**src/rtl/nd_pkg.sv**
```systemverilog
// Shared types for the ND index stepper family: tagger FSM states and a default-size index vector.
package nd_pkg;

   typedef enum logic [1:0] {IDLE, RUN, DRAIN} nd_tag_state_t;

   localparam int unsigned ND_BW  = 8;
   localparam int unsigned ND_DIM = 2;

   // Element i is dimension i; dimension ND_DIM-1 is innermost.
   typedef logic [ND_DIM-1:0][ND_BW-1:0] nd_idx_t;

endpackage

```
**src/rtl/nd_stream_tagger_adder.sv**
```systemverilog
// ND adder: advances an index vector by one step, wrapping each dimension to its begin on end-match.
// o_sel_end is one-hot: bit j set when exactly the j innermost dimensions wrapped.
module nd_stream_tagger_adder #(
   parameter int unsigned BW          = 8,
   parameter int unsigned DIM         = 2,
   parameter bit          UNIT_STRIDE = 1'b0,
   parameter bit          FROM_ZERO   = 1'b0
) (
   input  logic [DIM-1:0][BW-1:0] i_cur,
   input  logic [DIM-1:0][BW-1:0] i_beg,
   input  logic [DIM-1:0][BW-1:0] i_end,
   input  logic [DIM-1:0][BW-1:0] i_stride,
   input  logic                   i_restart,
   output logic [DIM-1:0][BW-1:0] o_nxt,
   output logic [DIM:0]           o_sel_end
);

   // carry[k]: the k innermost dimensions all wrapped
   logic [DIM:0]    carry;
   logic [BW-1:0]   step;
   logic [BW-1:0]   sum;
   logic [BW-1:0]   base;

   always_comb begin
      carry    = '0;
      carry[0] = 1'b1;
      o_nxt    = i_cur;
      step     = '0;
      sum      = '0;
      base     = '0;
      for (int k = 0; k < DIM; k++) begin
         step = UNIT_STRIDE ? BW'(1) : i_stride[DIM-1-k];
         base = FROM_ZERO ? '0 : i_beg[DIM-1-k];
         sum  = i_cur[DIM-1-k] + step;
         if (i_restart) begin
            o_nxt[DIM-1-k] = base;
         end else if (carry[k]) begin
            o_nxt[DIM-1-k] = (sum == i_end[DIM-1-k]) ? base : sum;
         end
         carry[k+1] = carry[k] & (sum == i_end[DIM-1-k]);
      end
   end

   always_comb begin
      o_sel_end = '0;
      for (int j = 0; j < DIM; j++) begin
         o_sel_end[j] = carry[j] & ~carry[j+1];
      end
      o_sel_end[DIM] = carry[DIM];
   end

endmodule

```
**src/rtl/nd_stream_tagger.sv**
```systemverilog
// Tags each beat of a flat stream with its ND position inside a configured box,
// plus begin/end one-hot flags; one register slot between src and dst.
module nd_stream_tagger #(
   parameter int unsigned BW  = 8,
   parameter int unsigned DIM = 2,
   parameter int unsigned DBW = 32
) (
   input  logic                   i_clk,
   input  logic                   i_rst,
   input  logic                   i_cfg_rdy,
   output logic                   o_cfg_ack,
   input  logic [DIM-1:0][BW-1:0] i_cfg_beg,
   input  logic [DIM-1:0][BW-1:0] i_cfg_end,
   input  logic [DIM-1:0][BW-1:0] i_cfg_stride,
   input  logic                   i_src_rdy,
   output logic                   o_src_ack,
   input  logic [DBW-1:0]         i_src_dat,
   output logic                   o_dst_rdy,
   input  logic                   i_dst_ack,
   output logic [DBW-1:0]         o_dst_dat,
   output logic [DIM-1:0][BW-1:0] o_dst_idx,
   output logic [DIM:0]           o_dst_sel_beg,
   output logic [DIM:0]           o_dst_sel_end,
   output logic                   o_dst_last,
   output logic                   o_done
);

   import nd_pkg::*;

   nd_tag_state_t           state;
   logic [DIM-1:0][BW-1:0]  cfg_beg;
   logic [DIM-1:0][BW-1:0]  cfg_end;
   logic [DIM-1:0][BW-1:0]  cfg_stride;
   logic [DIM-1:0][BW-1:0]  cur;
   logic [DIM-1:0][BW-1:0]  nxt;
   logic [DIM:0]            sel_end_nxt;
   logic [DIM:0]            sel_beg_next;
   logic [DIM:0]            sel_first;
   logic                    cfg_empty;
   logic                    src_fire;
   logic                    dst_fire;

   assign sel_first = {1'b1, {DIM{1'b0}}};

   always_comb begin
      cfg_empty = 1'b0;
      for (int i = 0; i < DIM; i++) begin
         if (i_cfg_beg[i] == i_cfg_end[i]) cfg_empty = 1'b1;
      end
   end

   // o_done doubles as the pending-done flag so a new box cannot start under a pulse.
   assign o_cfg_ack  = i_cfg_rdy & (state == IDLE) & ~i_rst & ~o_done;
   assign o_src_ack  = (state == RUN) & (~o_dst_rdy | i_dst_ack);
   assign src_fire   = o_src_ack & i_src_rdy;
   assign dst_fire   = o_dst_rdy & i_dst_ack;
   assign o_dst_last = o_dst_sel_end[DIM];

   nd_stream_tagger_adder #(
      .BW          (BW),
      .DIM         (DIM),
      .UNIT_STRIDE (1'b0),
      .FROM_ZERO   (1'b0)
   ) u_adder (
      .i_cur     (cur),
      .i_beg     (cfg_beg),
      .i_end     (cfg_end),
      .i_stride  (cfg_stride),
      .i_restart (1'b0),
      .o_nxt     (nxt),
      .o_sel_end (sel_end_nxt)
   );

   always_ff @(posedge i_clk) begin
      if (i_rst) begin
         state     <= IDLE;
         o_dst_rdy <= 1'b0;
         o_done    <= 1'b0;
         cur       <= '0;
      end else begin
         o_done <= 1'b0;
         unique case (state)
            IDLE: begin
               if (o_cfg_ack) begin
                  cur <= i_cfg_beg;
                  if (cfg_empty) o_done <= 1'b1;
                  else           state  <= RUN;
               end
            end
            RUN: begin
               if (src_fire) begin
                  cur       <= nxt;
                  o_dst_rdy <= 1'b1;
                  if (sel_end_nxt[DIM]) state <= DRAIN;
               end else if (dst_fire) begin
                  o_dst_rdy <= 1'b0;
               end
            end
            DRAIN: begin
               if (dst_fire) begin
                  o_dst_rdy <= 1'b0;
                  o_done    <= 1'b1;
                  state     <= IDLE;
               end
            end
            default: state <= IDLE;
         endcase
      end
   end

   always_ff @(posedge i_clk) begin
      if (o_cfg_ack) begin
         cfg_beg      <= i_cfg_beg;
         cfg_end      <= i_cfg_end;
         cfg_stride   <= i_cfg_stride;
         sel_beg_next <= sel_first;
      end
      if (src_fire) begin
         o_dst_dat     <= i_src_dat;
         o_dst_idx     <= cur;
         o_dst_sel_beg <= sel_beg_next;
         o_dst_sel_end <= sel_end_nxt;
         sel_beg_next  <= sel_end_nxt;
      end
   end

endmodule

```
**config.mk**
```make
export PLATFORM = ihp-sg13g2
export DESIGN_NAME = nd_stream_tagger
export DESIGN_NICKNAME = d
export VERILOG_FILES = /design/src/rtl/nd_pkg.sv /design/src/rtl/nd_stream_tagger_adder.sv /design/src/rtl/nd_stream_tagger.sv
export SDC_FILE = /design/constraint.sdc
export NUM_CORES = 1
export LEC_CHECK = 0
export ABC_AREA = 1
export BUFFER_PORTS_ARGS = -buffer_cell sg13g2_buf_2
export CAP_MARGIN = 15
export CORE_AREA = 25 25 195 198
export CTS_CLUSTER_SIZE = 6
export DETAILED_ROUTE_END_ITERATION = 12
export DIE_AREA = 0 0 220 223
export GPL_ROUTABILITY_DRIVEN = 0
export PLACE_DENSITY_LB_ADDON = 0.25
export SYNTH_ARGS = -nofsm -noshare
export SYNTH_HDL_FRONTEND = slang
export SYNTH_SLANG_ARGS = --single-unit
export TNS_END_PERCENT = 1
```
**constraint.sdc**
```tcl
create_clock -name i_clk -period 1.6 [get_ports i_clk]
set_input_delay 0.16 -clock i_clk [delete_from_list [all_inputs] [get_ports i_clk]]
set_output_delay 0.16 -clock i_clk [all_outputs]
set_load 0.03 [all_outputs]
```
# [Word level (Yosys, flattened, before mapping)]
# Index checks and enable logic that the tools add are counted.
[word_totals] wordCells=75 latchBits=0 mem_count=0 out_inout_bits=59 register_bits=125 romBits=0 mem_bits_rw=0 in_bits=85
[op_classes] reduce_logical=7 mux=23 n_bitwise=14 shift=0 magnitude_cmp=0 eq_ne=12 n_mul=0 n_div=0 addsub=2
[op_table] operator="8-bit == test" count=4
[op_table] operator="16-bit two-way mux" count=2
[op_table] operator="16-bit case mux with 2 select lines" count=1
[op_table] operator="8-bit two-way mux" count=3
[op_table] operator="8-bit adder" count=2
[op_table] operator="2-bit two-way mux" count=5
[op_table] operator="2-bit inequality test (second input constant)" count=5
[op_table] operator="1-bit bitwise AND" count=8
[op_table] operator="1-bit two-way mux" count=7
[op_table] operator="3-bit two-way mux" count=2
[op_table] operator="2-bit case mux with 3 select lines" count=1
[op_table] operator="2-bit nonzero test" count=3
[op_table] operator="1-bit inverter" count=5
[op_table] operator="5-bit AND reduction" count=1
[op_table] operator="1-bit case mux with 2 select lines" count=2
[op_table] operator="4-bit AND reduction" count=1
[op_table] operator="3-bit AND reduction" count=1
[op_table] operator="2-bit by 1-bit == test with 1-bit output (second input constant)" count=1
[op_table] operator="2-bit == test (second input constant)" count=1
[op_table] operator="2-bit zero test" count=1
[op_table] operator="2-bit by 1-bit inequality test with 1-bit output (second input constant)" count=1
[op_table] operator="1-bit OR" count=1

# [Logic depth before layout (Yosys ltp)]
# Gate-level depths: netlist (run 1).
[depth] depth_word=6 mapped_depth=22 mapped_depth_nobuf=21

# [Hierarchy]
# A second synthesis (run 1) with hierarchy kept.
[hier_totals] hier_cells=646 hier_area_um2=11809.9
[by_module_without_submodules] mod="nd_stream_tagger" instances=1 seq_area_each_um2=6123.6 area_each_um2=9585.4 cells_each=408
[by_module_without_submodules] mod="nd_stream_tagger_adder" instances=1 seq_area_each_um2=0.0 area_each_um2=2224.5 cells_each=238

# [Worst setup path before layout (run 1)]
# OpenSTA, ideal clock, no wires.
[synth_path] path_type="reg-to-reg" start="register cur[8] (netlist name)" end="register cur[2] (netlist name)" setup_slack_ns=-0.062 path_buffers=1 t_required_ns=1.482 arrival_ns=1.544 path_stages_with_launch=19 synth_period_minus_slack_ns=1.662 path_cell_list="dfrbpq_1 > nand2_2 > o21ai_1 > nand2_1 > nand2_2 > xnor2_1 > nor2_1 > nor3_2 > nor2b_2 > nand2_2 > nor2_2 > nor2b_2 > buf_8 > nand2_2 > nand2_2 > nand2_2 > nand2_1 > nand2_1 > nor2_2"
[synth_via] elab_chain_len=4
[synth_rtl] item="start, declared" line_no="nd_stream_tagger.sv:34" rtl="logic [DIM-1:0][BW-1:0] cur;"
[synth_rtl] item="start signal, assigned" line_no="nd_stream_tagger.sv:85" rtl="cur <= i_cfg_beg;"
[synth_rtl] item="start signal, assigned" line_no="nd_stream_tagger.sv:92" rtl="cur <= nxt;"
[synth_rtl] item="8-bit adder" line_no="nd_stream_tagger_adder.sv:34" rtl="sum = i_cur[DIM-1-k] + step;"
[synth_rtl] item="8-bit == test" line_no="nd_stream_tagger_adder.sv:40" rtl="carry[k+1] = carry[k] & (sum == i_end[DIM-1-k]);"
[synth_rtl] item="2-bit by 1-bit inequality test with 1-bit output (no source line)"
[synth_rtl] item="4-bit AND reduction (no source line)"
# Every way passes these cells.
# A chain may end at the register's enable or synchronous reset.

# [Worst setup path in the final report (run 1)]
[layout_path] start="register cur[0] (netlist name)" end="register cur[6] (netlist name)"
[layout_via] elab_chain_len=6
[layout_rtl] item="8-bit adder *" line_no="nd_stream_tagger_adder.sv:34"
[layout_rtl] item="8-bit == test" line_no="nd_stream_tagger_adder.sv:38" rtl="o_nxt[DIM-1-k] = (sum == i_end[DIM-1-k]) ? base : sum;"
[layout_rtl] item="8-bit two-way mux *" line_no="nd_stream_tagger_adder.sv:38"
[layout_rtl] item="8-bit two-way mux *" line_no="nd_stream_tagger_adder.sv:37" rtl="end else if (carry[k]) begin"
[layout_rtl] item="16-bit two-way mux *" line_no="nd_stream_tagger.sv:91" rtl="if (src_fire) begin"
[layout_rtl] item="16-bit case mux with 2 select lines *" line_no="nd_stream_tagger.sv:82" rtl="unique case (state)"
# Every way passes the cells marked *; elsewhere a longest branch is shown, timed or not. The select of a mux whose other input is x is not followed.

==> results.json, run 1 <==
{
  "status": "finished, violations left",
  "violations": "fanout limit, setup timing",
  "clk_pin_slew_worst_paths_ps": 20,
  "finalMaxSlewViolations": 0,
  "die_w_um": 220,
  "drc": 0,
  "ys_seq_area_share_pct": 53.97,
  "hold_depth": 3,
  "crit_chain": "nand2_2, o21ai_1, nand2_1, nand2_2, nand2_2, nand2_1, nand2_2, buf_2, nand2_1, nand2_2, nand2_2, nand2_2, nand2_2, nand2_2, nand2_1, nand2_1, nand2_2, nand2_2, buf_8, nand2b_1, nor2b_1, nor2_1, nor2_2",
  "htree_levels": 5,
  "period_minus_slack_ps": 1775,
  "syn_to_final_growth_pct": 49.22,
  "r2r_end": "cur[6]",
  "fin_crit_sh_pct": 110.9,
  "rr_startpoint": "cur[0]",
  "worstMarginPinSlew_ps": 297.3,
  "critPathKind": "reg -> reg",
  "cts_num_sinks": 125,
  "worst-r2r-setup-slack_ps": -170,
  "ios": 144,
  "fin_skew_ps": 14.41,
  "syn_area_per_cell_sq_um": 17.32,
  "postLayoutSetupSlackWorst_ps": -174.7,
  "ir_worst_vdd_mv": 7.399,
  "clk_path_buf_depth": 3,
  "tap_cells": 0,
  "endpoint_kind": "flip-flop",
  "clk_latency_ps": 370,
  "wl_per_cell_um": 23.48,
  "total_leakage_power_nw": 875.2,
  "start_kind": "flip-flop",
  "grt_max_degree": 17,
  "place_area_sq_um": 14010,
  "wirelength_mm": 26.03,
  "final_hold_viol_count": 0,
  "nets": 1192,
  "cp-startpoint": "cur[0]",
  "ys_ff_latch": 125,
  "p_per_area_nw_per_um2": 689.0,
  "first_pass_iters": 4,
  "synth_cell_type_count": 28,
  "port_buffers": 143,
  "hold_path_class": "in -> reg",
  "synth_cells": 655,
  "rsz0062_at_grt": "true",
  "reg2reg_depth": 23,
  "track_usage_pct": 7.124,
  "drive_gt1_share_pct": 26.06,
  "relSlewSlack_pct": 88.14,
  "cts_tree": "built",
  "die_height_um": 223,
  "crit_path_top_delay_cell": "dfrbpq_2",
  "grt_overflow": 0,
  "cts_root_buf": "buf_8",
  "cp_max_fo": 8,
  "clock.fmax_ghz": 0.5635,
  "final_area_sq_um": 16930,
  "grt_pass1_vias": 5810,
  "core-area_sq_um": 28820,
  "cap_violations": 0,
  "syn-cell-area_sq_um": 11350,
  "cp_common_cell": "nand2_2",
  "worst_ep_arrival_time_ps": 2020,
  "timing.setup.tns_ps": -2782,
  "viasPerCell": 4.885,
  "ant_nets": 0,
  "dp_hpwl_mm": 19.76,
  "drv_fanout": 1,
  "hold_slack_ps": 13.92,
  "grt_pass1_wl_mm": 39.18,
  "antenna_found_initial": 0,
  "cp.required_ps": 1850,
  "final_cell_mix": "150 x buf_2, 125 x tiehi, 118 x dfrbpq_1, 91 x nand2_1, 74 x buf_1",
  "max_stage_delay_ps": 190,
  "final_common_cell": "buf_2",
  "drt_iter0_drc": 198,
  "vias": 5418,
  "yosysWarnings": 1,
  "fp.dieArea_sq_um": 49060,
  "worstHoldEndpoint": "cfg_beg[0]",
  "initial_utilization_pct": 39.37,
  "setup_viol": 24,
  "numCtsBuffers": 49,
  "n_antenna_cell": 0,
  "row_count": 45,
  "min-delay-start": "i_cfg_beg[0]"
}
[worst max-delay path by stage]
stage | to | slack [ps]
after global routing | cur[1] | -340
after floorplan | cur[2] | -40
after detailed placement | cur[3] | -240
final | cur[6] | -170
after global placement | cur[3] | -200
after CTS | cur[4] | -170
[stage by stage]
step / power (W) / std cells / util (%) / setup WS, ps
detailed placement: 0.007329 / 980 / 48.59 / -242.8
finish: 0.01167 / 1109 / 58.75 / -174.7
global placement: 0.007299 / 980 / 48.59 / -200.1
floorplan: 0.006559 / 779 / - / -43.93
global route: 0.01215 / 1109 / 58.75 / -339.8
CTS: 0.01166 / 1103 / 57.93 / -170.2
[synth_stat cells]
cell type	n	area share, %
nand3_1	41	3.3
nand4_1	3	0.29
buf_2	3	0.24
nor2b_1	11	0.88
nand2_1	115	7.4
nor2_1	36	2.3
nor2_2	10	0.96
inv_1	58	2.8
inv_2	3	0.19
or2_1	1	0.080
a21oi_1	34	2.7
mux2_1	64	10
a221oi_1	1	0.13
nor2b_2	2	0.22
o21ai_1	43	3.4
nor3_1	3	0.24
xnor2_1	26	3.3
a22oi_1	5	0.48
buf_1	20	1.3
nor3_2	1	0.14
xor2_1	15	1.9
buf_8	2	0.42
nand3b_1	5	0.56
tiehi	1	0.064
dfrbpq_1	125	54
nand2b_1	6	0.48
a21o_1	1	0.11
nand2_2	20	1.9
[report_power, final]
part / switching [W] / internal [W]
Sequential: 0.000229 / 0.00503
Combinational: 0.00120 / 0.00105
Clock: 0.00119 / 0.00297
Total: 0.00261 / 0.00905
[layout make-up]
cell class,instances,area [sq um]
Clock inverter,3,16.33
Tie cell,125,907.2
Multi-Input combinational cell,443,4803
Clock buffer,50,1511
Timing Repair Buffer,302,3221
Sequential cell,125,6136
Fill cell,1527,11890
Inverter,61,337.5
[registers in the layout, summed over array words and instances (netlist names), 3 cells and up]
name	cells
cfg_stride	16
cfg_beg	16
sel_beg_next	3
o_dst_sel_beg	3
cfg_end	16
cur	16
o_dst_idx	16
o_dst_dat	32
o_dst_sel_end	3
[logic make-up after synthesis]
group / share of synthesized area (%)
simple gates: 18.71
flops: 53.97
buf+inv: 4.909
compound gates: 6.874
mux: 10.23
xor+xnor: 5.245
other cells: 0.06396
[worst max-delay path, delay by kind of cell, from the launching register on]
| kind | cells | cell delay, ps |
|---|---|---|
| buf+inv | 2 | 180 |
| flops | 1 | 190 |
| compound gates | 1 | 140 |
| simple gates | 20 | 1140 |
[what timing repair did]
action | in CTS | in global routing
gates resized for setup | 10 | 42
endpoints found under the hold margin | 71 | 3
endpoints found under the setup margin | 24 | 39
pin swaps | 3 | 15
setup buffers | 2 | 3
hold buffers | 68 | 3
[per-layer routing]
metal	GRT usage, %	wire, um	vias up
Metal1	-	-	3026
Metal2	17.04	13480	2319
Metal3	12.00	11990	73
Metal4	0	565	0
Metal5	0	0	-
Power figures use the tool's default switching activity.
==> run 2, diff against run 1 <==
--- a/config.mk
+++ b/config.mk
@@ -13,7 +13,6 @@
 export DETAILED_ROUTE_END_ITERATION = 12
 export DIE_AREA = 0 0 220 223
 export GPL_ROUTABILITY_DRIVEN = 0
-export PLACE_DENSITY_LB_ADDON = 0.25
 export SYNTH_ARGS = -nofsm -noshare
 export SYNTH_HDL_FRONTEND = slang
 export SYNTH_SLANG_ARGS = --single-unit
==> run 2 against run 1 <==
  * The run still ends with fanout limit, setup timing unresolved
  * Hold slack got worse by 1.9 ps
  * Clock skew decreased by 7.3 ps
  * Combinational power barely moved
  * Sequential power barely moved
  * Clock power barely moved
  * Utilization is essentially flat
==> results.json, run 2 (synthesis results as in run 1) <==
{
  "status": "finished, violations left",
  "violations": "fanout limit, setup timing",
  "cp.required_ps": 1850,
  "htree_levels": 5,
  "rsz0062_at_grt": "true",
  "grt_pass1_vias": 5905,
  "power_frac_seq_pct": 45.0,
  "drt_iter0_drc": 224,
  "total_leakage_power_nw": 873.0,
  "row_count": 45,
  "fp.dieArea_sq_um": 49060,
  "first_pass_iters": 4,
  "relSlewSlack_pct": 90.02,
  "drv_fanout": 1,
  "cts_num_sinks": 125,
  "regArea_sq_um": 6136,
  "final_cell_mix": "154 x buf_2, 125 x tiehi, 118 x dfrbpq_1, 102 x nand2_1, 83 x buf_1",
  "port_buffers": 143,
  "fill_cells": 1535,
  "ir_worst_vdd_mv": 12.11,
  "finalMaxSlewViolations": 0,
  "numCtsBuffers": 49,
  "path_buf_inv": 3,
  "fin_crit_sh_pct": 112.9,
  "worstMarginPinSlew_ps": 250.2,
  "dp_hpwl_mm": 19.75,
  "tap_cells": 0,
  "dp_slack_ps": -222.1,
  "cp_max_fo": 4,
  "worst_ep_arrival_time_ps": 2050,
  "track_usage_pct": 7.337,
  "final_common_cell": "buf_2",
  "ant_nets": 0,
  "cts_root_buf": "buf_8",
  "drive_gt1_share_pct": 25.20,
  "hold_path_class": "in -> reg",
  "grt_pass1_wl_mm": 40.46,
  "n_antenna_cell": 0,
  "comb_power_share_pct": 19.4,
  "initial_utilization_pct": 39.37,
  "critPathTopFamily": "simple AND/OR/NAND/NOR gates",
  "max_flop_register": "o_dst_dat",
  "grt_max_degree": 17,
  "die_w_um": 220,
  "grt_overflow": 0,
  "postLayoutSetupSlackWorst_ps": -206.3,
  "setup_viol": 24,
  "vias": 5583,
  "clock.fmax_ghz": 0.5536,
  "p_per_area_nw_per_um2": 691.0,
  "cap_violations": 0,
  "switching_share_pct": 22.64,
  "final_hold_viol_count": 0,
  "endpoint_kind": "flip-flop",
  "viasPerCell": 4.989,
  "dr_wl_metal4_um": 346,
  "clk_path_buf_depth": 3,
  "largest_reg_flops": 32,
  "power_frac_clock_pct": 35.6,
  "nets": 1202,
  "dr_wl_metal3_mm": 11.92,
  "p_sw_w": 0.002647,
  "max_stage_delay_ps": 200,
  "final_util_pct": 58.72,
  "start_kind": "flip-flop",
  "critPathKind": "reg -> reg",
  "clk_pin_slew_worst_paths_ps": 20,
  "crit_chain": "xnor2_1, xnor2_1, buf_2, xor2_1, nand2_1, nor2_2, nor2b_1, nor2b_1, nor2b_1, nand3_1, inv_2, nand2_2, buf_1, nand2_1, nor2b_2, nor2_2, nor2_2",
  "multiInputGateArea_sq_um": 4766,
  "ios": 144,
  "antenna_found_initial": 0,
  "drc": 0,
  "wirelength_mm": 26.80,
  "die_height_um": 223,
  "core-area_sq_um": 28820,
  "period_minus_slack_ps": 1806,
  "syn_to_final_growth_pct": 49.14,
  "wl_per_cell_um": 23.95,
  "clk_latency_ps": 370,
  "crit_path_top_delay_cell": "dfrbpq_2",
  "fin_skew_ps": 7.131,
  "drt-metal2-wl_mm": 14.54,
  "hold_slack_ps": 12.03,
  "timing.setup.tns_ps": -3696,
  "p_int_w": 0.009046,
  "cts_tree": "built"
}
run 2: what timing repair did:
item / 4_1_cts / 5_1_grt
pin swaps: 9 / 19
hold endpoints to repair: 68 / 4
setup endpoints to repair: 24 / 55
hold buffers: 65 / 4
resized for setup: 16 / 24
setup buffers: 1 / 12
run 2: worst paths after layout:
kind,slack (ps),depth (start not counted),end,start
worst max-delay path,-210,17,cur[3],cur[1]
worst max register to register,-210,17,cur[3],cur[1]
worst min register to register,290,2,cfg_beg[8],cfg_beg[8]
worst min-delay path,10,2,cfg_end[12],i_cfg_end[12]
run 2: power by group through the flow:
stage	clock, W	sequential [W]	combinational, W
after global placement	0	0.00526	0.00205
after CTS	0.00421	0.00526	0.00219
after floorplan	0	0.00558	0.000975
after detailed placement	0	0.00528	0.00205
final	0.00416	0.00527	0.00226
after global routing	0.00438	0.00532	0.00247
run 2: worst reg2reg max path, stage by stage (launching register included):
cell and delay [ps]:
dfrbpq_2 200, xnor2_1 110, xnor2_1 110, buf_2 110
xor2_1 110, nand2_1 70, nor2_2 60, nor2b_1 100
nor2b_1 100, nor2b_1 110, nand3_1 110, inv_2 70
nand2_2 100, buf_1 100, nand2_1 40, nor2b_2 120
nor2_2 40, nor2_2 40
run 2: per-layer routing:
metal   vias up  track usage (%)  part of all wire [%]
Metal1     3044                -                     -
Metal2     2465            18.12                    54
Metal3       74            11.92                    44
Metal4        0                0                   1.3
Metal5        -                0                     0
run 2: layout make-up:
type / instances / share of cell area, %
Clock buffer: 50 / 8.931
Inverter: 61 / 1.994
Tie cell: 125 / 5.361
Clock inverter: 3 / 0.09649
Timing Repair Buffer: 312 / 19.19
Sequential cell: 125 / 36.26
Multi-Input combinational cell: 443 / 28.17
run 2: stage by stage:
step           total power, W  cell area (sq um)  cells
2_1_floorplan        0.006559              12250    779
5_1_grt               0.01217              16920   1119
4_1_cts               0.01166              16660   1103
3_5_place_dp         0.007336              14010    984
6_report              0.01169              16920   1119
3_3_place_gp         0.007308              14010    984
